--- config.mk ---
export PLATFORM = asap7
export DESIGN_NAME = mem_access_ctrl
export DESIGN_NICKNAME = d
export VERILOG_FILES = /design/src/rtl/mem_access_ctrl.sv
export SDC_FILE = /design/constraint.sdc
export NUM_CORES = 1
export LEC_CHECK = 0
export ABC_AREA = 0
export BUFFER_PORTS_ARGS = -buffer_cell BUFx2_ASAP7_75t_R
export CORE_ASPECT_RATIO = 0.7
export CORE_MARGIN = 2
export CORE_UTILIZATION = 25
export CORNER = TC
export CTS_CLUSTER_SIZE = 12
export DETAILED_ROUTE_END_ITERATION = 8
export HOLD_SLACK_MARGIN = 8.0
export SETUP_SLACK_MARGIN = 2.0
export SLEW_MARGIN = 30
export SYNTH_ARGS = -nofsm -noshare
export SYNTH_HDL_FRONTEND = slang
export SYNTH_SLANG_ARGS = --single-unit
--- constraint.sdc ---
# times in ps, capacitances in fF
create_clock -name clk -period 492 [get_ports clk]
set_input_delay 147.6 -clock clk [delete_from_list [all_inputs] [get_ports clk]]
set_output_delay 147.6 -clock clk [all_outputs]
set_load 2 [all_outputs]
--- src/rtl/mem_access_ctrl.sv ---
`default_nettype none
// ============================================================================
// Module   : mem_access_ctrl
// Brief    : M-stage data-memory access controller: AdEL/AdES checks, req/ack
//            bus transaction with pipeline stall, raw load word registration.
// Revision : 1.0 - initial release
// ============================================================================
module mem_access_ctrl #(
    parameter logic [31:0] DM_TOP    = 32'h0000_2FFF,
    parameter logic [31:0] PERIPH_LO = 32'h0000_7F00,
    parameter logic [31:0] PERIPH_HI = 32'h0000_7F1B
) (
    input  logic        clk,
    input  logic        reset_n,
    input  logic        req_valid,
    input  logic        req_we,
    input  logic [2:0]  req_type,
    input  logic [31:0] req_addr,
    input  logic [31:0] req_wdata,
    input  logic        req_flush,
    output logic        bus_req,
    output logic        bus_we,
    output logic [31:0] bus_addr,
    output logic [3:0]  bus_be,
    output logic [31:0] bus_wdata,
    input  logic        bus_ack,
    input  logic [31:0] bus_rdata,
    output logic        stall,
    output logic        exc_adel,
    output logic        exc_ades,
    output logic        ld_valid,
    output logic [31:0] ld_data,
    output logic [1:0]  ld_byte_addr,
    output logic [2:0]  ld_type
);

    localparam logic [2:0] c_TY_BS = 3'b001;
    localparam logic [2:0] c_TY_BU = 3'b010;
    localparam logic [2:0] c_TY_HS = 3'b011;
    localparam logic [2:0] c_TY_HU = 3'b100;

    typedef enum logic [1:0] {
        ST_IDLE = 2'd0,
        ST_BUSY = 2'd1,
        ST_DONE = 2'd2
    } state_t;

    state_t      state_q;
    logic        bus_req_q;
    logic        bus_we_q;
    logic [31:0] bus_addr_q;
    logic [3:0]  bus_be_q;
    logic [31:0] bus_wdata_q;
    logic [1:0]  off_q;
    logic [2:0]  type_q;
    logic        drop_q;
    logic        ld_valid_q;
    logic [31:0] ld_data_q;
    logic [1:0]  ld_byte_addr_q;
    logic [2:0]  ld_type_q;

    logic        w_is_byte;
    logic        w_is_half;
    logic        w_is_word;
    logic        w_in_dm;
    logic        w_in_periph;
    logic        w_misalign;
    logic        w_range_fault;
    logic        w_periph_fault;
    logic        w_fault;
    logic        w_check;
    logic        w_accept;
    logic        w_drop;
    logic [3:0]  w_be;
    logic [31:0] w_wdata;

    // Unknown type codes fall back to the word rules (strictest alignment).
    always_comb begin
        w_is_byte = (req_type == c_TY_BS) || (req_type == c_TY_BU);
        w_is_half = (req_type == c_TY_HS) || (req_type == c_TY_HU);
        w_is_word = !w_is_byte && !w_is_half;
    end

    assign w_in_dm        = (req_addr <= DM_TOP);
    assign w_in_periph    = (req_addr >= PERIPH_LO) && (req_addr <= PERIPH_HI);
    assign w_misalign     = (w_is_word && (req_addr[1:0] != 2'b00)) ||
                            (w_is_half && req_addr[0]);
    assign w_range_fault  = !w_in_dm && !w_in_periph;
    // Peripherals are word-only, and the timer COUNT register is read-only.
    assign w_periph_fault = w_in_periph &&
                            (!w_is_word || (req_we && (req_addr[3:0] == 4'h8)));
    assign w_fault        = w_misalign || w_range_fault || w_periph_fault;

    assign w_check  = reset_n && (state_q == ST_IDLE) && req_valid && !req_flush;
    assign w_accept = w_check && !w_fault;
    assign w_drop   = drop_q || req_flush;

    always_comb begin
        w_be    = 4'b1111;
        w_wdata = req_wdata;
        if (w_is_half) begin
            w_be    = req_addr[1] ? 4'b1100 : 4'b0011;
            w_wdata = {2{req_wdata[15:0]}};
        end else if (w_is_byte) begin
            w_be    = 4'b0001 << req_addr[1:0];
            w_wdata = {4{req_wdata[7:0]}};
        end
    end

    always_ff @(posedge clk or negedge reset_n) begin
        if (!reset_n) begin
            state_q        <= ST_IDLE;
            bus_req_q      <= 1'b0;
            bus_we_q       <= 1'b0;
            bus_addr_q     <= 32'h0;
            bus_be_q       <= 4'h0;
            bus_wdata_q    <= 32'h0;
            off_q          <= 2'b00;
            type_q         <= 3'b000;
            drop_q         <= 1'b0;
            ld_valid_q     <= 1'b0;
            ld_data_q      <= 32'h0;
            ld_byte_addr_q <= 2'b00;
            ld_type_q      <= 3'b000;
        end else begin
            case (state_q)
                ST_IDLE: begin
                    if (w_accept) begin
                        bus_req_q   <= 1'b1;
                        bus_we_q    <= req_we;
                        bus_addr_q  <= {req_addr[31:2], 2'b00};
                        bus_be_q    <= w_be;
                        bus_wdata_q <= w_wdata;
                        off_q       <= req_addr[1:0];
                        type_q      <= req_type;
                        drop_q      <= 1'b0;
                        state_q     <= ST_BUSY;
                    end
                end
                ST_BUSY: begin
                    if (req_flush) begin
                        drop_q <= 1'b1;
                    end
                    if (bus_ack) begin
                        bus_req_q <= 1'b0;
                        drop_q    <= 1'b0;
                        state_q   <= ST_DONE;
                        // A flushed load still completes on the bus but its
                        // data never reaches the load-extension unit.
                        if (!bus_we_q && !w_drop) begin
                            ld_valid_q     <= 1'b1;
                            ld_data_q      <= bus_rdata;
                            ld_byte_addr_q <= off_q;
                            ld_type_q      <= type_q;
                        end
                    end
                end
                ST_DONE: begin
                    ld_valid_q <= 1'b0;
                    state_q    <= ST_IDLE;
                end
                default: begin
                    state_q <= ST_IDLE;
                end
            endcase
        end
    end

    assign bus_req      = bus_req_q;
    assign bus_we       = bus_we_q;
    assign bus_addr     = bus_addr_q;
    assign bus_be       = bus_be_q;
    assign bus_wdata    = bus_wdata_q;
    assign stall        = reset_n && ((state_q == ST_BUSY) || w_accept);
    assign exc_adel     = w_check && w_fault && !req_we;
    assign exc_ades     = w_check && w_fault && req_we;
    assign ld_valid     = ld_valid_q;
    assign ld_data      = ld_data_q;
    assign ld_byte_addr = ld_byte_addr_q;
    assign ld_type      = ld_type_q;

endmodule
`default_nettype wire

==> results of run 1 <==
-- per-stage QoR --
step,utilization,cell area (µm²),hold slack (ps),TNS (ps)
2_1_floorplan,-,84.8,54.8,0
6_report,0.355,110,57.0,-125
5_1_grt,0.355,110,60.2,-139
3_3_place_gp,0.330,103,57.3,-137
4_1_cts,0.355,110,57.8,-122
3_5_place_dp,0.330,103,57.3,-141
-- cell type report --
type | count | share of cell area
flip-flops and latches | 114 | 0.393
multi-input cells | 291 | 0.252
repair buffers | 240 | 0.169
clock buffers | 28 | 0.0630
inverters | 118 | 0.0469
tie cells | 116 | 0.0461
well taps | 108 | 0.0286
clock inverters | 2 | 0.00132
-- per-layer routing --
| metal | GRT usage | part of all wire |
|---|---|---|
| M7 | 0 | 0 |
| M6 | 0 | 0 |
| M5 | 0.0319 | 0.089 |
| M4 | 0.0408 | 0.13 |
| M3 | 0.0943 | 0.40 |
| M2 | 0.120 | 0.39 |
-- report_power, final --
group / total (mW) / internal (mW) / switching (mW)
Sequential: 0.215 / 0.215 / 0.00000122
Clock: 0.422 / 0.291 / 0.131
Combinational: 0.0548 / 0.0250 / 0.0297
-- path summary, 6_finish.rpt --
check	to	slack (ps)	cells after the start
worst min register to register	bus_req$_DFFE_PN0P_	57	1
worst max register to register	bus_addr[11]$_DFFE_PN0P_	165	7
max in group asynchronous	bus_addr[2]$_DFFE_PN0P_	206	3
worst max-delay path	exc_adel	-48	8
worst min-delay path	bus_req$_DFFE_PN0P_	57	1
min in group asynchronous	bus_wdata[8]$_DFFE_PN0P_	118	2
-- state kept, by name, summed over array words and instances, names as in the netlist --
register	cells
ld_type	3
ld_data	32
bus_we	1
bus_addr	30
bus_req	1
drop_q	1
ld_byte_addr	2
bus_be	4
state_q	2
type_q	3
ld_valid	1
bus_wdata	32
off_q	2
-- placed cells by master (no fill, tap or decap), types with 2 or more instances in the layout --
cell,n
NAND2x1,62
OR4x1,4
OR5x1,3
BUFx3,25
AO221x1,9
INVx3,2
INVx1,118
OA21x2,62
OR2x2,4
BUFx10,5
TIELOx1,2
AND4x1,2
OR3x1,4
BUFx8,4
BUFx16f,16
DFFASRHQNx1,114
AND2x2,35
NOR2x1,35
BUFx2,209
BUFx6f,9
TIEHIx1,114
XNOR2x2,3
AND3x1,4
AO21x1,56
-- logic make-up (layout without fill, tap and decap cells) --
logic type | count (synthesis) | count (layout) | share of synthesized area
buffers and inverters | 147 | 388 | 0.110
other | 2 | 116 | 0.00110
AO/OA/AOI/OAI | 132 | 132 | 0.166
AND/OR/NAND/NOR | 156 | 156 | 0.175
flip-flops | 114 | 114 | 0.542
XOR/XNOR | 3 | 3 | 0.00604
-- critical path, delay by kind of cell --
family	cells	cell delay (ps)
buf+inv	2	29
simple gates	5	178
compound gates	1	34
-- what timing repair did --
action | CTS | global route
setup buffers | 1 | 0
gates resized for setup | 14 | 3
pin swaps | 6 | 3
setup endpoints to repair | 3 | 3
==> results.ini, run 1 <==
[pwr]
power.total_mw = 0.692
p_leak_nw = 101
powerDensity_mw_per_mm2 = 6290
peakVddDrop_v = 0.00242

[final_layout]
fillerInstances = 1531
area_growth_pct = 38.2
stdcell_count = 1017
nNetsFinal = 1003
multi_input_area_um2 = 27.8
drive_gt1_frac = 0.416
seq_area_um2 = 43.2
diodes = 0

[yosys]
synthTopCellsByArea = DFFASRHQNx1 (54%), OA21x2 (7.9%), NAND2x1 (6.8%)
ys_seq_elements = 114
ys_types = 28
synth_commonest_cells = INVx1 (118), DFFASRHQNx1 (114), NAND2x1 (62), OA21x2 (62), AO21x1 (57)
synth-async-reset-ratio = 1.00
avgSynthCellArea_um2 = 0.144
synth_area_um2 = 79.7
yosys.area.top_type = DFFASRHQNx1
ys.warnings.count = 1
synth_ff_type = DFFASRHQNx1
yosysMostFrequentCell = INVx1
syn_inst = 554
synth_top_area_frac = 0.542
ys_seq_area_frac = 0.542

[timing]
rsz0062_at_grt = true
hold_viol = 0
fin_skew_ps = 5.09
fin_ws_ps = -47.6
max_freq_mhz = 1850
finalMaxSlewViolations = 0
post-route-period-util = 1.10
setup_viol = 3
tightest_slew_ps = 195
relSlewSlack = 0.391
min_period_ps = 540

[detailed_routing]
dr_wl_m4_um = 285
drt_wl_total_mm = 2.28
detail_route.wl_per_cell_um = 2.24
wl_m3_um = 910
initialDrtViolationCount = 103
wl_m2_um = 879
vias = 5994
drc = 0
dr.pass1.iters = 4
viasPerCell = 5.89
drtAntennaViolNets = 0

[worst_setup_path]
critPathArrivalTime_ps = 392
critPathLaunch = req_addr[30]
cpPeakStageDelay_ps = 52
worstPathMaxFanout = 2
path_cells = BUFx6f > OR4x1 > OR5x1 > OR5x1 > AO21x2 > OR2x2 > AND3x4 > BUFx6f
r2r_start = state_q[1]$_DFFE_PN0P_
critPathKind = input pin to primary output
worstSetupEndpointType = primary output
required_ps = 344
critical_path.slowest_cell = OR5x1
startpoint_type = input pin

[outcome]
outcome = complete, but fails checks
violations = negative setup slack

[grt]
grt_max_degree = 76
first_global_vias = 5677
grt_pass1_wl_mm = 3.37
grt_overflow = 0
grtUsageTotal = 0.0573

[min_path]
worstHoldStart = bus_req$_DFFE_PN0P_
min_path_type = flop to flop

[cts]
h-tree-depth = 4
clk_latency_ps = 77
cts_max_path_buffers = 2
cts_buffers = 17
path_clk_slew_ps = 11
cts_hold_buf = 0
cts_root_buffer = BUFx8
cts_tree = built
cts.sinks = 114

[place]
port_buffers = 213
pre_cts_ws_ps = -53.7
gp_congestion = 0.565
dp.cells = 986
dp_hpwl_mm = 1.77

[floorplan]
core-area_um2 = 310
io_pins = 216
die_area_um2 = 480
initial_core_util = 0.257
die_w_um = 25.3
die_h_um = 18.9
std_cell_rows = 54

[flow_run]
drv_cap = 0

(Power assumes the default switching activity.)
==> run 2: changes to the inputs <==
PLACE_DENSITY = 0.44   (was not set)
==> run 2 against run 1 <==
  * The flow still finishes with violations (negative setup slack)
  * Die area unchanged
  * First-iteration DRC count up 18%
  * Count of clock-buffer cells in the layout down 1
  * Sequential share of layout area down 0.34 points
  * Setup slack better by 4.2 ps
  * Power up 2.0%
  * Final area up 0.87%
  * Critical path type unchanged
  * Non-clock buffer count up 1
  * Clock skew down 0.66 ps
  * Maximum frequency up 0.78%
  * Routed wire length up 1.3%
==> results.ini, run 2 (synthesis results as in run 1) <==
[min_path]
min_path_type = flop to flop
hold_depth = 1
hold_end = bus_req$_DFFE_PN0P_
worstHoldStart = bus_req$_DFFE_PN0P_

[pwr]
pwr-share-clk = 0.615
powerDensity_mw_per_mm2 = 6350
p_leak_nw = 103
intPower_mw = 0.538
peakVddDrop_v = 0.00302
p_sw_mw = 0.168
seq_power_share = 0.305
switching_share = 0.238
combPwrFrac = 0.080

[detailed_routing]
wl_m3_um = 946
detail_route.wl_per_cell_um = 2.26
drt_wl_total_mm = 2.31
wl_m2_um = 909
viasPerCell = 5.84
vias = 5958
drtAntennaViolNets = 0
dr.pass1.iters = 3
drc = 0
dr_wl_m4_um = 217
initialDrtViolationCount = 122

[timing]
finalMaxSlewViolations = 0
hold_viol = 0
post-route-period-util = 1.09
rsz0062_at_grt = true
setup_viol = 3
finalSetupTns_ps = -110
tightest_slew_ps = 144
fin_ws_ps = -43.5
relSlewSlack = 0.549
max_freq_mhz = 1870
fin_skew_ps = 4.43
min_period_ps = 535

[worst_setup_path]
r2r_start = state_q[1]$_DFFE_PN0P_
critPathArrivalTime_ps = 388
ff2ff_path_depth = 7
r2r_setup_slack_ps = 170
required_ps = 344
startpoint_type = input pin
r2r_end = bus_wdata[10]$_DFFE_PN0P_
worstSetupEndpointType = primary output
worstPathMaxFanout = 2
critPathKind = input pin to primary output

[final_layout]
seq_area_um2 = 43.2
most-common-layout-cells = BUFx2 (208), INVx1 (118), DFFASRHQNx1 (114), TIEHIx1 (114)
area_growth_pct = 39.4
diodes = 0
multi_input_area_um2 = 27.7
final_cell_area_um2 = 111
nNetsFinal = 1004
post-route-util = 0.358
drive_gt1_frac = 0.417
layout_commonest_cell = BUFx2
fillerInstances = 1616

[place]
dpl-instance-area_um2 = 103
dp_hpwl_mm = 1.77
gp_congestion = 0.543
port_buffers = 213

[cts]
cts_buffers = 17
h-tree-depth = 4
cts.sinks = 114
cts_tree = built
cts_root_buffer = BUFx8
cts_max_path_buffers = 2
cts_hold_buf = 0
clk_latency_ps = 76
path_clk_slew_ps = 11

[grt]
grt_pass1_wl_mm = 3.38
grtUsageTotal = 0.0582
grt_overflow = 0
first_global_vias = 5578
grt_max_degree = 115

[floorplan]
die_w_um = 25.3
initial_core_util = 0.257
core-area_um2 = 310
std_cell_rows = 54
io_pins = 216
die_h_um = 18.9
die_area_um2 = 480

[outcome]
violations = negative setup slack
outcome = complete, but fails checks

[flow_run]
drv_cap = 0

[run 2: how the worst max path moves through the flow]
stage | from | to | slack [ps] | cells past startpoint
after floorplan | req_addr[30] | exc_adel | 2 | 6
after global placement | req_addr[30] | exc_adel | -50 | 8
after detailed placement | req_addr[30] | exc_adel | -50 | 8
after CTS | req_addr[30] | exc_adel | -44 | 8
after global routing | req_addr[30] | exc_adel | -49 | 8
final | req_addr[30] | exc_adel | -43 | 8
[run 2: area by class of cell]
| type | count | share of cell area |
|---|---|---|
| flip-flops and latches | 114 | 0.389 |
| multi-input cells | 291 | 0.250 |
| repair buffers | 241 | 0.174 |
| clock buffers | 27 | 0.0624 |
| inverters | 118 | 0.0465 |
| tie cells | 116 | 0.0457 |
| well taps | 108 | 0.0284 |
| clock inverters | 5 | 0.00368 |
[run 2: critical path: stages]
cell and delay [ps]:
BUFx6f 12, OR4x1 36, OR5x1 38, OR5x1 47
AO21x1 32, OR2x2 30, AND3x4 26, BUFx6f 17
[run 2: per-layer routing]
metal	track usage	share of wire	vias to the layer above
M6	0	0	0
M4	0.0355	0.094	180
M7	0	0	-
M5	0.0386	0.10	0
M1	-	-	2285
M3	0.0970	0.41	299
M2	0.120	0.39	3194
[run 2: power by group through the flow]
stage          combinational, mW  clock (mW)  sequential (mW)
5_1_grt                   0.0603       0.453            0.215
6_report                  0.0564       0.434            0.215
3_5_place_dp              0.0539           0            0.219
4_1_cts                   0.0546       0.443            0.215
3_3_place_gp              0.0538           0            0.219
2_1_floorplan             0.0246           0            0.219
[run 2: what timing repair did]
action	4_1_cts	5_1_grt
resized for setup	14	0
pin swaps	3	1
endpoints found under the setup margin	3	3
setup buffers	0	0
[run 2: through the flow]
step           instances  hold slack [ps]  setup WS [ps]  total power [mW]
6_report            1020             57.5          -43.5             0.706
5_1_grt             1020             60.3          -48.7             0.728
4_1_cts             1018             57.8          -43.7             0.713
3_5_place_dp         986             58.1          -50.5             0.273
3_3_place_gp         986             57.6          -49.6             0.273
2_1_floorplan        668             54.8           1.79             0.244
